The PDK used here is IHP SG13G2 with a modified .lib file: the timing, capacitance and power values were changed, while the .lef, .gds and wire RC files are unchanged. All results below are for the modified .lib, and differ from what the original PDK gives.

`src/rtl/snake_vga_reader.sv`:
```
// 640x480@60 VGA scan-out of the snake game state, one pixel per clk on a 40x30 grid of 16x16 cells.
// Optional macro GRID_LINES_EN draws dim grid lines on background cells.
module snake_vga_reader #(
    parameter int X_W       = 6,
    parameter int Y_W       = 5,
    parameter int TAILS_W   = 6,
    parameter int GRID_COLS = 40,
    parameter int GRID_ROWS = 30
) (
    input  logic                 clk,
    input  logic                 reset,
    input  logic [X_W+Y_W-1:0]   snake_head_pos,
    input  logic [X_W+Y_W-1:0]   apple_pos,
    input  logic [TAILS_W-1:0]   num_tails,
    output logic [TAILS_W-1:0]   tail_addr,
    output logic                 tail_rd_en,
    input  logic [X_W+Y_W-1:0]   tail_value,
    output logic                 vga_hsync,
    output logic                 vga_vsync,
    output logic [3:0]           vga_r,
    output logic [3:0]           vga_g,
    output logic [3:0]           vga_b,
    output logic                 frame_tick,
    output logic                 in_vblank
);

    localparam logic [9:0] H_VIS    = 10'd640;
    localparam logic [9:0] H_SYNC_S = 10'd656;
    localparam logic [9:0] H_SYNC_E = 10'd751;
    localparam logic [9:0] H_MAX    = 10'd799;
    localparam logic [9:0] V_VIS    = 10'd480;
    localparam logic [9:0] V_SYNC_S = 10'd490;
    localparam logic [9:0] V_SYNC_E = 10'd491;
    localparam logic [9:0] V_MAX    = 10'd524;
    localparam logic [X_W-1:0] COLS = X_W'(GRID_COLS);
    localparam logic [Y_W-1:0] ROWS = Y_W'(GRID_ROWS);

    typedef enum logic [1:0] {IDLE, READ, DRAIN} state_e;

    logic [9:0]           h_cnt_q, v_cnt_q;
    logic [9:0]           next_v;
    logic [X_W+Y_W-1:0]   head_sh_q, apple_sh_q;
    logic [TAILS_W-1:0]   ntails_sh_q;
    state_e               state_q;
    logic [GRID_COLS-1:0] build_q, disp_q;
    logic [Y_W-1:0]       target_q;
    logic                 ran_q, rd_en_q, rd_vld_q;
    logic [TAILS_W-1:0]   addr_q;
    logic                 hsync_q, vsync_q, ftick_q, vblank_q;
    logic [11:0]          rgb_q, rgb_d;

    logic                 snap;
    logic                 vis;
    logic [X_W-1:0]       cx, head_x, apple_x, tv_x;
    logic [Y_W-1:0]       cy, head_y, apple_y, tv_y;
    logic                 head_hit, apple_hit, tail_hit;

    assign next_v  = (v_cnt_q == V_MAX) ? 10'd0 : v_cnt_q + 10'd1;
    assign snap    = (h_cnt_q == 10'd0) && (v_cnt_q == V_VIS);
    assign vis     = (h_cnt_q < H_VIS) && (v_cnt_q < V_VIS);
    assign cx      = h_cnt_q[4 +: X_W];
    assign cy      = v_cnt_q[4 +: Y_W];
    assign head_x  = head_sh_q[X_W-1:0];
    assign head_y  = head_sh_q[X_W +: Y_W];
    assign apple_x = apple_sh_q[X_W-1:0];
    assign apple_y = apple_sh_q[X_W +: Y_W];
    assign tv_x    = tail_value[X_W-1:0];
    assign tv_y    = tail_value[X_W +: Y_W];

    always_ff @(posedge clk) begin
        if (reset) begin
            h_cnt_q <= '0;
            v_cnt_q <= '0;
        end else if (h_cnt_q == H_MAX) begin
            h_cnt_q <= '0;
            v_cnt_q <= next_v;
        end else begin
            h_cnt_q <= h_cnt_q + 10'd1;
        end
    end

    // Shadows hold the whole next frame stable against mid-frame game updates.
    always_ff @(posedge clk) begin
        if (reset) begin
            head_sh_q   <= '0;
            apple_sh_q  <= '0;
            ntails_sh_q <= '0;
        end else if (snap) begin
            head_sh_q   <= snake_head_pos;
            apple_sh_q  <= apple_pos;
            ntails_sh_q <= num_tails;
        end
    end

    // Launch one clk early so the first strobe coincides with h_cnt=640.
    always_ff @(posedge clk) begin
        if (reset) begin
            state_q  <= IDLE;
            build_q  <= '0;
            disp_q   <= '0;
            target_q <= '0;
            ran_q    <= 1'b0;
            rd_en_q  <= 1'b0;
            rd_vld_q <= 1'b0;
            addr_q   <= '0;
        end else begin
            rd_vld_q <= rd_en_q;
            if (rd_vld_q && (tv_y == target_q) && (tv_x < COLS))
                build_q[tv_x] <= 1'b1;
            case (state_q)
                IDLE: begin
                    if ((h_cnt_q == H_VIS - 10'd1) && (next_v < V_VIS)) begin
                        build_q  <= '0;
                        target_q <= next_v[4 +: Y_W];
                        ran_q    <= 1'b1;
                        addr_q   <= '0;
                        if (ntails_sh_q == '0) begin
                            state_q <= DRAIN;
                        end else begin
                            state_q <= READ;
                            rd_en_q <= 1'b1;
                        end
                    end
                end
                READ: begin
                    if (addr_q == ntails_sh_q - 1'b1) begin
                        rd_en_q <= 1'b0;
                        state_q <= DRAIN;
                    end else begin
                        addr_q <= addr_q + 1'b1;
                    end
                end
                DRAIN:   state_q <= IDLE;
                default: state_q <= IDLE;
            endcase
            if ((h_cnt_q == H_MAX) && ran_q) begin
                disp_q <= build_q;
                ran_q  <= 1'b0;
            end
        end
    end

    assign head_hit  = (head_x == cx) && (head_y == cy) && (head_x < COLS) && (head_y < ROWS);
    assign apple_hit = (apple_x == cx) && (apple_y == cy) && (apple_x < COLS) && (apple_y < ROWS);
    assign tail_hit  = (cx < COLS) && disp_q[cx];

    always_comb begin
        rgb_d = 12'h000;
        if (vis) begin
            if (head_hit)       rgb_d = 12'hFF0;
            else if (apple_hit) rgb_d = 12'hF00;
            else if (tail_hit)  rgb_d = 12'h0C0;
`ifdef GRID_LINES_EN
            else if ((h_cnt_q[3:0] == 4'd0) || (v_cnt_q[3:0] == 4'd0)) rgb_d = 12'h222;
`else
            else rgb_d = 12'h000;
`endif
        end
    end

    always_ff @(posedge clk) begin
        if (reset) begin
            hsync_q  <= 1'b1;
            vsync_q  <= 1'b1;
            rgb_q    <= '0;
            ftick_q  <= 1'b0;
            vblank_q <= 1'b0;
        end else begin
            hsync_q  <= !((h_cnt_q >= H_SYNC_S) && (h_cnt_q <= H_SYNC_E));
            vsync_q  <= !((v_cnt_q >= V_SYNC_S) && (v_cnt_q <= V_SYNC_E));
            rgb_q    <= rgb_d;
            ftick_q  <= snap;
            vblank_q <= (v_cnt_q >= V_VIS);
        end
    end

    assign tail_addr  = addr_q;
    assign tail_rd_en = rd_en_q;
    assign vga_hsync  = hsync_q;
    assign vga_vsync  = vsync_q;
    assign vga_r      = rgb_q[11:8];
    assign vga_g      = rgb_q[7:4];
    assign vga_b      = rgb_q[3:0];
    assign frame_tick = ftick_q;
    assign in_vblank  = vblank_q;

endmodule
```
`config.mk`:
```
export PLATFORM = ihp-sg13g2
export DESIGN_NAME = snake_vga_reader
export DESIGN_NICKNAME = d
export VERILOG_FILES = /design/src/rtl/snake_vga_reader.sv
export SDC_FILE = /design/constraint.sdc
export NUM_CORES = 1
export LEC_CHECK = 0
export BUFFER_PORTS_ARGS = -buffer_cell sg13g2_buf_2
export CAP_MARGIN = 15
export CELL_PAD_IN_SITES_DETAIL_PLACEMENT = 0
export CELL_PAD_IN_SITES_GLOBAL_PLACEMENT = 1
export CORE_ASPECT_RATIO = 1.4
export CORE_MARGIN = 20
export CORE_UTILIZATION = 40
export CTS_CLUSTER_DIAMETER = 80
export DETAILED_ROUTE_END_ITERATION = 10
export LIB_FILES = /design/modified/sg13g2_stdcell_typ_1p20V_25C.lib
export MAX_ROUTING_LAYER = Metal4
export PLACE_DENSITY = 0.76
export SYNTH_ARGS = -nofsm -noshare
export SYNTH_HDL_FRONTEND = slang
export SYNTH_SLANG_ARGS = --single-unit
export TNS_END_PERCENT = 30
```
`constraint.sdc`:
```
create_clock -name clk -period 1.4 [get_ports clk]
set_input_delay 0.28 -clock clk [delete_from_list [all_inputs] [get_ports clk]]
set_output_delay 0.28 -clock clk [all_outputs]
set_load 0.05 [all_outputs]
```
`ihp-sg13g2_excerpts/config.mk`:
```
# Excerpt of ihp-sg13g2/config.mk
# A value set with ?= is a default, which the design's own settings replace.
export DONT_USE_CELLS += \
sg13g2_lgcp_1 \
sg13g2_sighold \
sg13g2_slgcp_1 \
sg13g2_dfrbp_2
export CORE_MARGIN ?= 17.5
export PLACE_DENSITY ?= 0.65
export MIN_ROUTING_LAYER    ?= Metal2
export MAX_ROUTING_LAYER    ?= Metal5
```
`ihp-sg13g2_excerpts/tech.lef`:
```
# Excerpt of ihp-sg13g2/lef/sg13g2_tech.lef
LAYER Metal2
  TYPE ROUTING ;
  DIRECTION VERTICAL ;
  PITCH 0.48 ;
  WIDTH 0.20 ;
END Metal2
LAYER Metal3
  TYPE ROUTING ;
  DIRECTION HORIZONTAL ;
  PITCH 0.42 ;
  WIDTH 0.20 ;
END Metal3
LAYER Metal4
  TYPE ROUTING ;
  DIRECTION VERTICAL ;
  PITCH 0.48 ;
  WIDTH 0.20 ;
END Metal4
LAYER Metal5
  TYPE ROUTING ;
  DIRECTION HORIZONTAL ;
  PITCH 0.42 ;
  WIDTH 0.20 ;
END Metal5
# Excerpt of ihp-sg13g2/lef/sg13g2_stdcell.lef
SITE CoreSite
  CLASS CORE ;
  SIZE 0.48 BY 3.78 ;
END CoreSite
```
`ihp-sg13g2_excerpts/setRC.tcl`:
```
# Excerpt of ihp-sg13g2/setRC.tcl
# Resistance in kohm and capacitance in pF, per um of wire. Final timing uses extracted values instead.
set_layer_rc -layer Metal2 -resistance 2.53519E-03 -capacitance 1.69121E-04
set_layer_rc -layer Metal3 -resistance 1.54329E-03 -capacitance 1.82832E-04
set_layer_rc -layer Metal4 -resistance 6.31424E-04 -capacitance 1.66454E-04
set_layer_rc -layer Metal5 -resistance 6.84051E-04 -capacitance 8.57431E-05
set_wire_rc -signal -resistance 2.07259E-03 -capacitance 1.73072E-04
set_wire_rc -clock -resistance 2.48603E-03 -capacitance 1.44812E-04
```
`ihp-sg13g2_excerpts/modified/cells.lib`:
```
/* modified .lib: these are not the original PDK's values */
/* Excerpt of the modified library that the flow read. It holds, for a selection of cell families,
   the type with the most total area after synthesis of run 1. Some cells of the worst setup path
   after layout of run 1 are included. Some of that path's arcs have their delay table, with only
   the index points near the path's slews and loads. Where several tables fit an arc's edges, the
   slowest sets its delay; tables that set no delay on this path are left out. The other tables are
   samples, cut to their first index points. Everything else is left out. */
/* /design/modified/sg13g2_stdcell_typ_1p20V_25C.lib (modified) */
library (sg13g2_stdcell_typ_1p20V_25C) {
  delay_model : table_lookup;
  capacitive_load_unit (1,pf);
  leakage_power_unit : "1pW";
  time_unit : "1ns";
  voltage_unit : "1V";
  nom_voltage : 1.2;
  power_lut_template (POWER_7x7ds1) {
    variable_1 : input_transition_time;
    variable_2 : total_output_net_capacitance;
  }
  lu_table_template (TIMING_DELAY_7x7ds1) {
    variable_1 : input_net_transition;
    variable_2 : total_output_net_capacitance;
  }
  power_lut_template (passive_POWER_7x1ds1) {
    variable_1 : input_transition_time;
  }
  cell (sg13g2_a21oi_1) {
    area : 9.072;
    cell_leakage_power : 70.9757;
    pin (Y) {
      direction : "output";
      function : "!((A1*A2)+B1)";
      internal_power () {
        related_pin : "B1";
        rise_power (POWER_7x7ds1) {
          index_1 ("0.0186, 0.0966, 0.174");
          index_2 ("0.001, 0.0234");
          values ( \
            "0.00282212, 0.00338519", \
            "0.00274732, 0.00307201", \
            "0.00294111, 0.00297568" \
          );
        }
      }
    }
    pin (A1) {
      direction : "input";
      capacitance : 0.00394824;
    }
    pin (A2) {
      direction : "input";
      capacitance : 0.00399483;
    }
    pin (B1) {
      direction : "input";
      capacitance : 0.00377056;
    }
  }
  cell (sg13g2_a221oi_1) {
    area : 14.5152;
    pin (Y) {
      direction : "output";
      function : "!((A1*A2)+(B1*B2)+C1)";
      timing () {
        related_pin : "B1";
        timing_sense : negative_unate;
        timing_type : combinational;
        when : "(A1 * !A2 * B2 * !C1)";
        cell_rise (TIMING_DELAY_7x7ds1) {
          index_1 ("0.0186, 0.0966");
          index_2 ("0.001, 0.0234, 0.039");
          values ( \
            "0.0916182, 0.284383, 0.416436", \
            "0.117221, 0.312912, 0.445538" \
          );
        }
      }
    }
    pin (A1) {
      direction : "input";
      capacitance : 0.00388618;
    }
    pin (A2) {
      direction : "input";
      capacitance : 0.00393324;
    }
    pin (B1) {
      direction : "input";
      capacitance : 0.00383113;
    }
    pin (B2) {
      direction : "input";
      capacitance : 0.00395697;
    }
    pin (C1) {
      direction : "input";
      capacitance : 0.00374123;
    }
  }
  cell (sg13g2_and2_1) {
    area : 9.072;
    cell_leakage_power : 97.7031;
    pin (X) {
      direction : "output";
      function : "(A*B)";
      timing () {
        related_pin : "A";
        timing_sense : positive_unate;
        timing_type : combinational;
        cell_rise (TIMING_DELAY_7x7ds1) {
          index_1 ("0.0186, 0.0966, 0.174");
          index_2 ("0.001, 0.0234, 0.039");
          values ( \
            "0.0404415, 0.0824, 0.109059", \
            "0.0600772, 0.102629, 0.129242", \
            "0.0729627, 0.116019, 0.142769" \
          );
        }
      }
    }
    pin (A) {
      direction : "input";
      capacitance : 0.00231373;
    }
    pin (B) {
      direction : "input";
      capacitance : 0.00230787;
    }
  }
  cell (sg13g2_buf_1) {
    area : 7.2576;
    cell_leakage_power : 76.1187;
    pin (X) {
      direction : "output";
      function : "A";
    }
    pin (A) {
      direction : "input";
      capacitance : 0.00196915;
    }
  }
  cell (sg13g2_buf_2) {
    area : 9.072;
    pin (X) {
      direction : "output";
      function : "A";
      timing () {
        related_pin : "A";
        timing_sense : positive_unate;
        timing_type : combinational;
        cell_fall (TIMING_DELAY_7x7ds1) {
          index_1 ("0.0966, 0.174");
          index_2 ("0.001, 0.0468");
          values ( \
            "0.084676, 0.13933", \
            "0.105428, 0.161739" \
          );
        }
      }
    }
    pin (A) {
      direction : "input";
      capacitance : 0.00227876;
    }
  }
  cell (sg13g2_dfrbpq_1) {
    area : 48.9888;
    cell_leakage_power : 285.889;
    pin (Q) {
      direction : "output";
      function : "IQ";
      timing () {
        related_pin : "CLK";
        timing_sense : non_unate;
        timing_type : rising_edge;
        cell_fall (TIMING_DELAY_7x7ds1) {
          index_1 ("0.0186, 0.0966, 0.174");
          index_2 ("0.001, 0.0234, 0.039");
          values ( \
            "0.107999, 0.146383, 0.170612", \
            "0.134326, 0.172797, 0.197122", \
            "0.152024, 0.190475, 0.214773" \
          );
        }
      }
    }
    pin (CLK) {
      direction : "input";
      capacitance : 0.00279738;
      internal_power () {
        rise_power (passive_POWER_7x1ds1) {
          index_1 ("0.0186, 0.0966");
          values ( \
            "0.00894791, 0.00863501" \
          );
        }
      }
    }
    pin (D) {
      direction : "input";
      capacitance : 0.00143382;
    }
    pin (RESET_B) {
      direction : "input";
      capacitance : 0.00513753;
    }
    ff (IQ,IQN) {
      clear : "RESET_B'";
      clocked_on : "CLK";
      next_state : "D";
    }
  }
  cell (sg13g2_inv_1) {
    area : 5.4432;
    cell_leakage_power : 39.062;
    pin (Y) {
      direction : "output";
      function : "!(A)";
      timing () {
        related_pin : "A";
        timing_sense : negative_unate;
        timing_type : combinational;
        cell_rise (TIMING_DELAY_7x7ds1) {
          index_1 ("0.0186, 0.0966");
          index_2 ("0.001, 0.0234");
          values ( \
            "0.0197421, 0.081501", \
            "0.0382401, 0.122284" \
          );
        }
      }
    }
    pin (A) {
      direction : "input";
      capacitance : 0.00295347;
    }
  }
  cell (sg13g2_mux4_1) {
    area : 38.1024;
    cell_leakage_power : 534.721;
    pin (X) {
      direction : "output";
      function : "(A0*(!S0*!S1))+(A1*(S0*!S1))+(A2*(!S0*S1))+(A3*(S0*S1))";
      timing () {
        related_pin : "A0";
        timing_sense : positive_unate;
        timing_type : combinational;
        cell_rise (TIMING_DELAY_7x7ds1) {
          index_1 ("0.0186, 0.0966, 0.174");
          index_2 ("0.001, 0.0234, 0.039");
          values ( \
            "0.0934952, 0.147679, 0.178257", \
            "0.115903, 0.170179, 0.200768", \
            "0.134642, 0.189562, 0.220166" \
          );
        }
      }
    }
    pin (A0) {
      direction : "input";
      capacitance : 0.00345018;
    }
    pin (A1) {
      direction : "input";
      capacitance : 0.00342208;
    }
    pin (A2) {
      direction : "input";
      capacitance : 0.0034485;
    }
    pin (A3) {
      direction : "input";
      capacitance : 0.00352508;
    }
    pin (S0) {
      direction : "input";
      capacitance : 0.0102285;
    }
    pin (S1) {
      direction : "input";
      capacitance : 0.00622238;
    }
  }
  cell (sg13g2_nand2_1) {
    area : 7.2576;
    cell_leakage_power : 43.8726;
    pin (Y) {
      direction : "output";
      function : "!(A*B)";
      internal_power () {
        related_pin : "B";
        rise_power (POWER_7x7ds1) {
          index_1 ("0.0186, 0.0966");
          index_2 ("0.001, 0.0234, 0.039");
          values ( \
            "0.0020716, 0.00222829, 0.00220208", \
            "0.00190959, 0.00208372, 0.00208924" \
          );
        }
      }
    }
    pin (A) {
      direction : "input";
      capacitance : 0.00259734;
    }
    pin (B) {
      direction : "input";
      capacitance : 0.00268031;
    }
  }
  cell (sg13g2_nand4_1) {
    area : 10.8864;
    pin (Y) {
      direction : "output";
      function : "!(A*B*C*D)";
      timing () {
        related_pin : "D";
        timing_sense : negative_unate;
        timing_type : combinational;
        cell_fall (TIMING_DELAY_7x7ds1) {
          index_1 ("0.0186, 0.0966, 0.174");
          index_2 ("0.001, 0.0234, 0.039");
          values ( \
            "0.0920815, 0.289588, 0.425617", \
            "0.120761, 0.321883, 0.458313", \
            "0.140415, 0.347914, 0.484941" \
          );
        }
      }
    }
    pin (A) {
      direction : "input";
      capacitance : 0.00258393;
    }
    pin (B) {
      direction : "input";
      capacitance : 0.00270931;
    }
    pin (C) {
      direction : "input";
      capacitance : 0.00272616;
    }
    pin (D) {
      direction : "input";
      capacitance : 0.00269941;
    }
  }
  cell (sg13g2_nor2_1) {
    area : 7.2576;
    cell_leakage_power : 47.2664;
    pin (Y) {
      direction : "output";
      function : "!(A+B)";
      timing () {
        related_pin : "A";
        timing_sense : negative_unate;
        timing_type : combinational;
        cell_rise (TIMING_DELAY_7x7ds1) {
          index_1 ("0.0186, 0.0966, 0.174");
          index_2 ("0.001, 0.0234, 0.039");
          values ( \
            "0.0255882, 0.105479, 0.160245", \
            "0.0400225, 0.124464, 0.179414", \
            "0.0478655, 0.14103, 0.19668" \
          );
        }
      }
    }
    pin (A) {
      direction : "input";
      capacitance : 0.00294946;
    }
    pin (B) {
      direction : "input";
      capacitance : 0.00283149;
    }
  }
  cell (sg13g2_o21ai_1) {
    area : 9.072;
    cell_leakage_power : 88.648;
    pin (Y) {
      direction : "output";
      function : "!((A1+A2)*B1)";
      timing () {
        related_pin : "A1";
        timing_sense : negative_unate;
        timing_type : combinational;
        cell_rise (TIMING_DELAY_7x7ds1) {
          index_1 ("0.0186, 0.0966, 0.174");
          index_2 ("0.001, 0.0234, 0.039");
          values ( \
            "0.0735256, 0.24599, 0.364082", \
            "0.104883, 0.281635, 0.400039", \
            "0.125272, 0.312142, 0.430979" \
          );
        }
      }
    }
    pin (A1) {
      direction : "input";
      capacitance : 0.00360756;
    }
    pin (A2) {
      direction : "input";
      capacitance : 0.00357444;
    }
    pin (B1) {
      direction : "input";
      capacitance : 0.0034343;
    }
  }
  cell (sg13g2_or4_1) {
    area : 14.5152;
    cell_leakage_power : 68.26;
    pin (X) {
      direction : "output";
      function : "(A+B+C+D)";
      timing () {
        related_pin : "A";
        timing_sense : positive_unate;
        timing_type : combinational;
        cell_fall (TIMING_DELAY_7x7ds1) {
          index_1 ("0.0186, 0.0966");
          index_2 ("0.001, 0.0234, 0.039");
          values ( \
            "0.197504, 0.28969, 0.333216", \
            "0.225261, 0.317423, 0.361712" \
          );
        }
      }
    }
    pin (A) {
      direction : "input";
      capacitance : 0.002769;
    }
    pin (B) {
      direction : "input";
      capacitance : 0.00267195;
    }
    pin (C) {
      direction : "input";
      capacitance : 0.0026369;
    }
    pin (D) {
      direction : "input";
      capacitance : 0.00254905;
    }
  }
  cell (sg13g2_tiehi) {
    area : 7.2576;
    cell_leakage_power : 46.4529;
    pin (L_HI) {
      direction : "output";
      function : "1";
    }
  }
  cell (sg13g2_xnor2_1) {
    area : 14.5152;
    cell_leakage_power : 111.017;
    pin (Y) {
      direction : "output";
      function : "!(A^B)";
    }
    pin (A) {
      direction : "input";
      capacitance : 0.00584666;
    }
    pin (B) {
      direction : "input";
      capacitance : 0.00529184;
    }
  }
  cell (sg13g2_xor2_1) {
    area : 14.5152;
    pin (X) {
      direction : "output";
      function : "(A^B)";
      timing () {
        related_pin : "B";
        timing_sense : positive_unate;
        timing_type : combinational;
        when : "!A";
        cell_fall (TIMING_DELAY_7x7ds1) {
          index_1 ("0.0186, 0.0966, 0.174");
          index_2 ("0.001, 0.0234");
          values ( \
            "0.0647716, 0.113501", \
            "0.0897424, 0.139627", \
            "0.106746, 0.157886" \
          );
        }
      }
    }
    pin (A) {
      direction : "input";
      capacitance : 0.00597508;
    }
    pin (B) {
      direction : "input";
      capacitance : 0.00534103;
    }
  }
}
```
(results with the modified .lib)
; The excerpt's cells in the synthesized netlist of run 1
[synth_cells_by_type]
columns = cell, n, total_area_um2
row1 = dfrbpq_1, 151, 7397.3
row2 = nand2_1, 163, 1183.0
row3 = a21oi_1, 125, 1134.0
row4 = nor2_1, 83, 602.4
row5 = buf_1, 58, 420.9
row6 = mux4_1, 11, 419.1
row7 = xnor2_1, 27, 391.9
row8 = xor2_1, 19, 275.8
row9 = nand4_1, 17, 185.1
row10 = buf_2, 17, 154.2
row11 = o21ai_1, 16, 145.2
row12 = and2_1, 13, 117.9
row13 = inv_1, 17, 92.5
row14 = or4_1, 4, 58.1
row15 = a221oi_1, 1, 14.5
row16 = tiehi, 1, 7.3
row17 = other types (17), 114, 1250.0
row18 = all cells, 837, 13849.2

; Slew, load and delay along the final worst setup path of run 1
; Loads are pin plus wire capacitance. Wire resistance can move a delay away from a plain table lookup.
[layout_launch]
path_type = register -> register
launch_clk_at_ns = 0.2910
[layout_arcs]
columns = cell, pins, edge_in_out, wire_delay_in_ns, input_slew_ns, fanout, load_pF, cell_delay_ns
row1 = dfrbpq_1, CLK -> Q, rise -> fall, 0.0000, 0.0216, 2, 0.0068, 0.1190
row2 = or4_1, A -> X, fall -> fall, 0.0000, 0.0211, 4, 0.0174, 0.2657
row3 = xor2_1, B -> X, fall -> fall, 0.0002, 0.0954, 1, 0.0050, 0.0983
row4 = a221oi_1, B1 -> Y, fall -> rise, 0.0000, 0.0488, 1, 0.0035, 0.1228
row5 = nand3b_1, A_N -> Y, rise -> rise, 0.0000, 0.1072, 2, 0.0088, 0.1264
row6 = nand4_1, D -> Y, rise -> fall, 0.0001, 0.0708, 1, 0.0040, 0.1384
row7 = buf_2, A -> X, fall -> fall, 0.0000, 0.1011, 6, 0.0244, 0.1136
row8 = or4_1, B -> X, fall -> fall, 0.0004, 0.0442, 1, 0.0032, 0.2106
row9 = nand3_1, C -> Y, fall -> rise, 0.0000, 0.0448, 1, 0.0024, 0.0508
[layout_capture]
arrival_time_ns = 1.5376
required_ns = 1.6085
slack_ns = 0.0709

(results with the modified .lib)
==> flow_metrics.tcl, run 1 <==
set metrics [dict create \
    ys_seq_elements 151 \
    die_area_sq_mm 0.0513 \
    rsz0062_at_grt "no" \
    area_growth_pct 22.7 \
    fin_ws_ns 0.0709 \
    hp-class "primary input to register" \
    syn_avg_cell_area_sq_um 16.5 \
    timing.fmax_mhz 752 \
    clock_path_buffers 3 \
    die_h_um 260 \
    max_stage_delay_ns 0.27 \
    metal2Wirelength_mm 15.0 \
    antenna_found_initial 0 \
    fillers 2006 \
    crit_path_cell_trace "or4_1, xor2_1, a221oi_1, nand3b_1, nand4_1, buf_2, or4_1, nand3_1" \
    nets 1148 \
    critPathTopFamily "simple AND/OR/NAND/NOR gates" \
    diodes 0 \
    metal3WireLength_mm 9.64 \
    drc 0 \
    drv_cap 0 \
    tightest_slew_ns 0.309 \
    ys_types 33 \
    row_count 57 \
    start_kind "register" \
    synth_flop_cell "dfrbpq_1" \
    cts_root_buffer "buf_8" \
    switching_share 0.139 \
    finalWirelength_mm 24.9 \
    r2r_setup_slack_ns 0.07 \
    yosysTopAreaCellShare 0.534 \
    whs_ns 0.138 \
    drv_fanout 1 \
    core_sq_mm 0.0338 \
    regArea_sq_mm 0.00740 \
    dp_hpwl_mm 19.7 \
    wl_per_cell_um 22.3 \
    crit_path_top_delay_cell "or4_1" \
    combPwrFrac 0.023 \
    grt_pass1_vias 6149 \
    initial_core_util 0.410 \
    status "complete, but fails checks" \
    numCtsBuffers 49 \
    path_buf_inv 1 \
    slew_headroom 0.877 \
    violations "max-fanout violations" \
    final.period_utilization 0.949 \
    setup_viol 0 \
    tritoncts "done" \
    seq_area_frac_synth 0.534 \
    clock-sinks 151 \
    final_antenna_net_count 0 \
    die_w_um 197 \
    yosys-top-cells-area "dfrbpq_1, nand2_1, a21oi_1" \
    critical_path_peak_fanout 6 \
    vdd_drop_max_uv 10400 \
    setup_tns_ns 0 \
    path_clk_slew_ns 0.02 \
    required_ns 1.61 \
    hold_viol_final 0 \
    clock_latency_ns 0.30 \
    p_leak_nw 863 \
    end_kind "register" \
    numPortBuffers 59 \
    grt_max_degree 17 \
    skew_ns 0.0145 \
    intPower_mw 9.75 \
    grt_usage 0.0920 \
    yosys_warnings 1 \
    avgViaCountPerCell 5.28 \
    arrival_ns 1.54 \
    syn_area_sq_mm 0.0138 \
    first_iter_violations 281 \
    taps 0 \
    p_switching_mw 1.58 \
    slew_violations 0 \
    multi_input_area_sq_mm 0.00560 \
    synth_most_common_cell "nand2_1" \
    h-tree-depth 5 \
    vias 5883 \
    hold_buffers 0 \
    seqPwrFrac 0.420 \
    grt_pass1_wl_mm 39.8 \
    drive_above_1_share 0.118 \
    overflow 0 \
    crit_top_cell "or4_1" \
    wl_metal4_um 240 \
    fin_crit_ns 1.33 \
    synth.top_cells.by_count "nand2_1, dfrbpq_1, a21oi_1" \
    pin_count 64 \
    firstDrtPassIters 4 \
    p_per_area_mw_per_mm2 667 \
    place_congestion 0.619 \
    clockPowerShare 0.558 \
    place_ws_ns 0.0749 \
    crit_type "register to register" \
    syn_inst 837 \
    synth_largest_area_cell "dfrbpq_1" \
]
-- tightest hold or removal path: cells and delay by family --
kind	cells	cell delay, ns
buffers and inverters	1	0.05
and+or+nand+nor	1	0.04
AOI/OAI and AO/OA	1	0.05
-- path summary, 6_finish.rpt --
kind                  start            end  cells after the start
max          ntails_sh_q[0]   tail_addr[4]                      8
min reg2reg     build_q[10]    build_q[10]                      2
min            apple_pos[1]  apple_sh_q[1]                      3
max reg2reg  ntails_sh_q[0]   tail_addr[4]                      8
-- state kept, by name (all words and copies together) (netlist names), 2 cells and up --
signal,count
apple_sh_q,11
build_q,40
disp_q,40
h_cnt_q,10
head_sh_q,11
ntails_sh_q,6
rgb_q,3
state_q,2
tail_addr,6
target_q,5
v_cnt_q,10
-- power groups by stage --
| stage | registers [mW] | logic [mW] | clock network, mW |
|---|---|---|---|
| 4_1_cts | 4.75 | 0.254 | 6.39 |
| 3_3_place_gp | 4.79 | 0.252 | 0 |
| 3_5_place_dp | 4.79 | 0.253 | 0 |
| 5_1_grt | 4.75 | 0.287 | 6.61 |
| 6_report | 4.75 | 0.258 | 6.32 |
| 2_1_floorplan | 4.79 | 0.163 | 0 |
-- metal layers --
layer | part of all wire | vias up | track usage
Metal1 | - | 3298 | -
Metal2 | 0.60 | 2542 | 0.183
Metal3 | 0.39 | 43 | 0.0925
Metal4 | 0.0096 | 0 | 0
Metal5 | 0 | - | -
-- cell type report --
cell class | count | area share
clock buffer | 49 | 0.0885
timing repair buffer | 150 | 0.0724
sequential | 151 | 0.435
multi-input combinational | 583 | 0.329
tie | 155 | 0.0662
inverter | 17 | 0.00545
clock inverter | 9 | 0.00288
-- kinds of logic after synthesis --
kind of cell,share of synthesized area
DFF,0.534
and+or+nand+nor,0.225
other,0.00105
buffers and inverters,0.0609
muxes,0.0303
xor gates and xnor gates,0.0482
AOI/OAI and AO/OA,0.100
-- through the flow --
step                 util  power, mW  instance area, sq um  instances
detailed placement  0.456       5.04                 15400       1056
floorplan               -       4.95                 15000        990
finish              0.502       11.3                 17000       1114
global placement    0.456       5.04                 15400       1056
global route        0.502       11.7                 17000       1114
CTS                 0.502       11.4                 17000       1114
-- cells in the final DEF (no fill, tap or decap) --
cell and n:
dfrbpq_1 151, buf_1 72, a221oi_1 1, nand3_1 16, xnor2_1 27, nor4_2 1, buf_2 78, a22oi_1 2
or3_2 2, and2_1 13, a21oi_1 125, nor3_1 22, nor2_1 83, o21ai_1 16, nand4_1 17, buf_16 16
mux4_1 11, and4_1 4, nand3b_1 4, tielo 4, a21o_1 6, inv_1 26, nand2_1 163, nor4_1 12
and4_2 1, or3_1 3, tiehi 151, buf_8 33, or2_1 4, nor2b_1 17, xor2_1 19, or4_1 4
nand2b_1 10
-- what timing repair did --
action	4_1_cts	5_1_grt
gates resized for setup	0	3
setup buffers	0	0
setup endpoints to repair	0	8
(Power assumes the default switching activity.)
==> run 2, diff against run 1 <==
--- a/config.mk
+++ b/config.mk
@@ -5,7 +5,7 @@
 export SDC_FILE = /design/constraint.sdc
 export NUM_CORES = 1
 export LEC_CHECK = 0
-export BUFFER_PORTS_ARGS = -buffer_cell sg13g2_buf_2
+export BUFFER_PORTS_ARGS = -buffer_cell sg13g2_buf_4
 export CAP_MARGIN = 15
 export CELL_PAD_IN_SITES_DETAIL_PLACEMENT = 0
 export CELL_PAD_IN_SITES_GLOBAL_PLACEMENT = 1
@@ -16,7 +16,8 @@
 export DETAILED_ROUTE_END_ITERATION = 10
 export LIB_FILES = /design/modified/sg13g2_stdcell_typ_1p20V_25C.lib
 export MAX_ROUTING_LAYER = Metal4
-export PLACE_DENSITY = 0.76
+export PLACE_DENSITY = 0.73
+export RECOVER_POWER = 50
 export SYNTH_ARGS = -nofsm -noshare
 export SYNTH_HDL_FRONTEND = slang
 export SYNTH_SLANG_ARGS = --single-unit
==> constraint.sdc (replaced) <==
create_clock -name clk -period 1.5 [get_ports clk]
set_input_delay 0.3 -clock clk [delete_from_list [all_inputs] [get_ports clk]]
set_output_delay 0.3 -clock clk [all_outputs]
set_load 0.05 [all_outputs]
(results with the modified .lib)
==> run 2 against run 1 <==
The run still ends with max-fanout violations unresolved. Via count about the same. Die area unchanged. Hold slack better by 0.025 ns. Clock power down 6.6%. Non-clock buffer count down 14. First-iteration DRC count down 6.0%. Cell area up 0.42%. Sequential power down 6.5%. Combinational power up 5%. Global-route usage about the same. Maximum frequency down 1.9%. Largest cell class unchanged.
==> flow_metrics.tcl, run 2 (same netlist as run 1, synthesis figures left out) <==
set metrics [dict create \
    status "complete, but fails checks" \
    violations "max-fanout violations" \
    area_growth_pct 23.2 \
    taps 0 \
    grt_usage 0.0921 \
    setup_tns_ns 0 \
    nets 1134 \
    drv_cap 0 \
    final_common_cell "nand2_1" \
    final.period_utilization 0.903 \
    crit_type "register to register" \
    pin_count 64 \
    core_sq_mm 0.0338 \
    path_clk_slew_ns 0.02 \
    p_switching_mw 1.47 \
    die_w_um 197 \
    place_congestion 0.604 \
    drive_above_1_share 0.0973 \
    hold_viol_final 0 \
    hold_buffers 0 \
    finalWirelength_mm 24.9 \
    p_leak_nw 866 \
    die_h_um 260 \
    rsz0062_at_grt "yes" \
    avgViaCountPerCell 5.34 \
    die_area_sq_mm 0.0513 \
    firstDrtPassIters 4 \
    slew_headroom 0.892 \
    placed_cell_area_sq_mm 0.0156 \
    end_kind "register" \
    hp-class "primary input to register" \
    row_count 57 \
    grt_max_degree 17 \
    initial_core_util 0.410 \
    fin_crit_ns 1.35 \
    final_antenna_net_count 0 \
    stdcell_count 1100 \
    overflow 0 \
    wl_metal4_um 364 \
    tightest_slew_ns 0.270 \
    metal2Wirelength_mm 14.7 \
    slew_violations 0 \
    reg_top3 "build_q x40, disp_q x40" \
    whs_ns 0.163 \
    numCtsBuffers 49 \
    start_kind "register" \
    grt_pass1_wl_mm 39.5 \
    clock-sinks 151 \
    postLayoutCellArea_sq_mm 0.0171 \
    tritoncts "done" \
    dp.cells 1041 \
    wl_per_cell_um 22.7 \
    metal3WireLength_mm 9.81 \
    vias 5879 \
    drv_fanout 1 \
    clock_latency_ns 0.30 \
    clock_path_buffers 3 \
    arrival_ns 1.57 \
    intPower_mw 9.13 \
    timing.fmax_mhz 738 \
    diodes 0 \
    critical_path_peak_fanout 6 \
    first_iter_violations 264 \
    required_ns 1.71 \
    seqPwrFrac 0.418 \
    dp_hpwl_mm 19.4 \
    grt_pass1_vias 6251 \
    skew_ns 0.00510 \
    cts_root_buffer "buf_8" \
    numPortBuffers 59 \
    p_per_area_mw_per_mm2 621 \
    vdd_drop_max_uv 36400 \
    clockPowerShare 0.556 \
    combPwrFrac 0.026 \
    drc 0 \
    h-tree-depth 5 \
    antenna_found_initial 0 \
    switching_share 0.139 \
    final_cell_mix "nand2_1, dfrbpq_1, tiehi" \
    setup_viol 0 \
]
## run 2: path summary, 6_finish.rpt
check | from | to | slack, ns | depth (start not counted)
min reg2reg | build_q[35] | build_q[35] | 0.20 | 2
max reg2reg | ntails_sh_q[1] | tail_addr[4] | 0.15 | 8
min | apple_pos[3] | apple_sh_q[3] | 0.16 | 3
max | ntails_sh_q[1] | tail_addr[4] | 0.15 | 8
## run 2: repair_timing
item,in CTS,in global routing
resized for setup,0,3
setup buffers,0,1
setup endpoints to repair,0,40
## run 2: critical path: stages, from the launching register on
cell and delay, ns:
dfrbpq_1 0.15, or4_1 0.27, xor2_1 0.10, a221oi_1 0.12, nand3b_1 0.12, nand4_1 0.13, buf_2 0.11, or4_1 0.21
nand3_1 0.05
## run 2: area by class of cell
cell class | count | area (sq um)
flip-flops and latches | 151 | 7400
clock inverters | 9 | 49.0
fillers | 1971 | 16800
clock buffers | 49 | 1500
inverters | 17 | 92.5
multi-input cells | 583 | 5600
tie cells | 155 | 1120
repair buffers | 136 | 1300
## run 2: stage by stage
step	util	setup slack [ns]	power [mW]
after detailed placement	0.463	0.103	4.75
after CTS	0.509	0.0987	10.7
after floorplan	-	0.152	4.62
after global placement	0.463	0.144	4.75
after global routing	0.505	-0.0166	10.9
final	0.505	0.146	10.6
## run 2: metal layers
metal	vias up	part of all wire	GRT usage
Metal1	3275	-	-
Metal2	2549	0.59	0.181
Metal3	55	0.39	0.0944
Metal4	0	0.015	0
Metal5	-	0	-
## run 2: power by group through the flow
stage / Clock (mW) / Combinational [mW] / Sequential [mW]
after CTS: 5.97 / 0.280 / 4.44
final: 5.90 / 0.271 / 4.44
after floorplan: 0 / 0.152 / 4.47
after global placement: 0 / 0.279 / 4.47
after global routing: 6.15 / 0.299 / 4.43
after detailed placement: 0 / 0.279 / 4.47
==> run 3, diff against run 2 <==
--- a/config.mk
+++ b/config.mk
@@ -5,6 +5,7 @@
 export SDC_FILE = /design/constraint.sdc
 export NUM_CORES = 1
 export LEC_CHECK = 0
+export ABC_AREA = 1
 export BUFFER_PORTS_ARGS = -buffer_cell sg13g2_buf_4
 export CAP_MARGIN = 15
 export CELL_PAD_IN_SITES_DETAIL_PLACEMENT = 0
@@ -21,4 +22,4 @@
 export SYNTH_ARGS = -nofsm -noshare
 export SYNTH_HDL_FRONTEND = slang
 export SYNTH_SLANG_ARGS = --single-unit
-export TNS_END_PERCENT = 30
+export TNS_END_PERCENT = 10
(results with the modified .lib)
==> run 3 against run 2 <==
The run still ends with max-fanout violations unresolved. Register-to-register slack improved by 0.10 ns. Clock power about the same. Core utilization decreased by 1.5 points. Routed wire length increased by 8.0%.
==> flow_metrics.tcl, run 3 <==
set metrics [dict create \
    row_count 59 \
    max_stage_delay_ns 0.20 \
    crit_top_cell "nor2_1" \
    setup_tns_ns 0 \
    place_ws_ns 0.175 \
    final_antenna_net_count 0 \
    drv_cap 0 \
    overflow 0 \
    whs_ns 0.122 \
    intPower_mw 9.12 \
    syn_inst 977 \
    taps 0 \
    final_cell_mix "nor2_1, dfrbpq_1, tiehi" \
    seqPwrFrac 0.417 \
    ys_types 34 \
    crit_path_top_delay_cell "dfrbpq_1" \
    p_leak_nw 945 \
    avgViaCountPerCell 5.23 \
    reg_top3 "build_q x40, disp_q x40" \
    clockPowerShare 0.558 \
    violations "max-fanout violations" \
    crit_path_cell_trace "nand3_1, nor2_1, inv_1, nor2_1, nor2_1, nor3_2, nor3_2, nor2_2, inv_4, buf_1, buf_1, nor2_1" \
    grt_max_degree 17 \
    vias 6508 \
    hp-start "apple_pos[1]" \
    switching_share 0.141 \
    numPortBuffers 59 \
    clock_path_buffers 3 \
    diodes 0 \
    wl_per_cell_um 21.6 \
    hold_buffers 0 \
    yosysTopAreaCellShare 0.500 \
    yosys-top-cells-area "dfrbpq_1, nor2_1, nor3_1" \
    core_sq_mm 0.0362 \
    crit_type "register to register" \
    firstDrtPassIters 4 \
    place_congestion 0.650 \
    synth_largest_area_cell "dfrbpq_1" \
    p_per_area_mw_per_mm2 600 \
    nets 1279 \
    hp-class "primary input to register" \
    r2r-start "v_cnt_q[8]" \
    numCtsBuffers 49 \
    synth.top_cells.by_count "nor2_1, dfrbpq_1, nor3_1" \
    r2r_setup_slack_ns 0.25 \
    finalWirelength_mm 26.9 \
    dp_hpwl_mm 21.4 \
    synth_most_common_cell "nor2_1" \
    ys_seq_elements 151 \
    grt_usage 0.0944 \
    slew_headroom 0.866 \
    drc 0 \
    pin_count 64 \
    tightest_slew_ns 0.335 \
    setup_viol 0 \
    start_kind "register" \
    skew_ns 0.0107 \
    slew_violations 0 \
    synth_flop_cell "dfrbpq_1" \
    rsz0062_at_grt "no" \
    clock-sinks 151 \
    fin_crit_ns 1.25 \
    die_area_sq_mm 0.0542 \
    status "complete, but fails checks" \
    p_switching_mw 1.49 \
    ctsResizeCount 0 \
    tritoncts "done" \
    syn_area_sq_mm 0.0148 \
    drv_fanout 1 \
    arrival_ns 1.46 \
    final.period_utilization 0.836 \
    path_buf_inv 4 \
    crit_path_start "v_cnt_q[8]" \
    combPwrFrac 0.025 \
    die_h_um 267 \
    yosys_warnings 1 \
    clock_latency_ns 0.30 \
    path_clk_slew_ns 0.02 \
    cts_setup_buffers 0 \
    syn_avg_cell_area_sq_um 15.1 \
    critical_path_peak_fanout 8 \
    vdd_drop_max_uv 7810 \
    die_w_um 202 \
    seq_area_frac_synth 0.500 \
    fin_ws_ns 0.246 \
    first_iter_violations 272 \
    hold_viol_final 0 \
    initial_core_util 0.409 \
    grt_pass1_vias 6762 \
    drive_above_1_share 0.107 \
    grt_pass1_wl_mm 43.2 \
    fillers 2174 \
    antenna_found_initial 0 \
    timing.fmax_mhz 798 \
    area_growth_pct 19.7 \
    required_ns 1.71 \
    end_kind "register" \
    final_common_cell "nor2_1" \
    cts_root_buffer "buf_8" \
    h-tree-depth 5 \
    critPathTopFamily "simple AND/OR/NAND/NOR gates" \
]
run 3: cell count changes in the layout (fill, tap and decap cells not counted), sizes merged, moves of 39 or more:
cell,before,now
nand2,163,22
nor3,22,152
inv,26,75
a21oi,125,24
nor2b,17,56
nor2,83,345
run 3: area by class of cell:
type,count,area [sq um],share of cell area
Multi-Input combinational cell,690,6030,0.341
Clock inverter,9,49.0,0.00277
Inverter,66,394,0.0222
Tie cell,155,1120,0.0636
Sequential cell,151,7400,0.418
Clock buffer,49,1500,0.0850
Timing Repair Buffer,125,1200,0.0678
run 3: layer usage:
metal,vias up,routed length (um),global-route usage
Metal1,3611,-,-
Metal2,2816,16000,0.186
Metal3,81,10400,0.0969
Metal4,0,504,0
Metal5,-,0,-
run 3: power by group through the flow:
stage               Combinational, mW  Sequential [mW]  Clock [mW]
floorplan                       0.157             4.47           0
global placement                0.279             4.46           0
detailed placement              0.278             4.46           0
CTS                             0.279             4.43        5.98
global route                    0.297             4.43        6.18
finish                          0.269             4.43        5.92
run 3: kinds of logic (layout without fill, tap and decap cells):
kind of cell,count (synthesis),after routing,synth area share
and+or+nand+nor,630,630,0.361
DFF,151,151,0.500
buffers and inverters,134,249,0.0889
AOI/OAI and AO/OA,33,33,0.0215
xor gates and xnor gates,25,25,0.0245
other,2,155,0.000982
muxes,2,2,0.00245
run 3: worst reg2reg max path, stage delays in order (launching register included):
cell      delay [ns]
dfrbpq_1        0.20
nand3_1         0.16
nor2_1          0.10
inv_1           0.12
nor2_1          0.06
nor2_1          0.03
nor3_2          0.09
nor3_2          0.04
nor2_2          0.05
inv_4           0.05
buf_1           0.10
buf_1           0.12
nor2_1          0.05
run 3: final timing paths:
kind / depth (start not counted) / end
max: 12 / build_q[16]
min: 3 / apple_sh_q[1]
max reg2reg: 12 / build_q[16]
min reg2reg: 1 / h_cnt_q[0]
run 3: per-stage QoR:
stage                util  cells  cell area (sq um)  total power [mW]
finish              0.489   1245              17700              10.6
global placement    0.451   1187              16300              4.74
detailed placement  0.451   1187              16300              4.74
global route        0.489   1245              17700              10.9
floorplan               -   1130              15900              4.62
CTS                 0.494   1245              17900              10.7
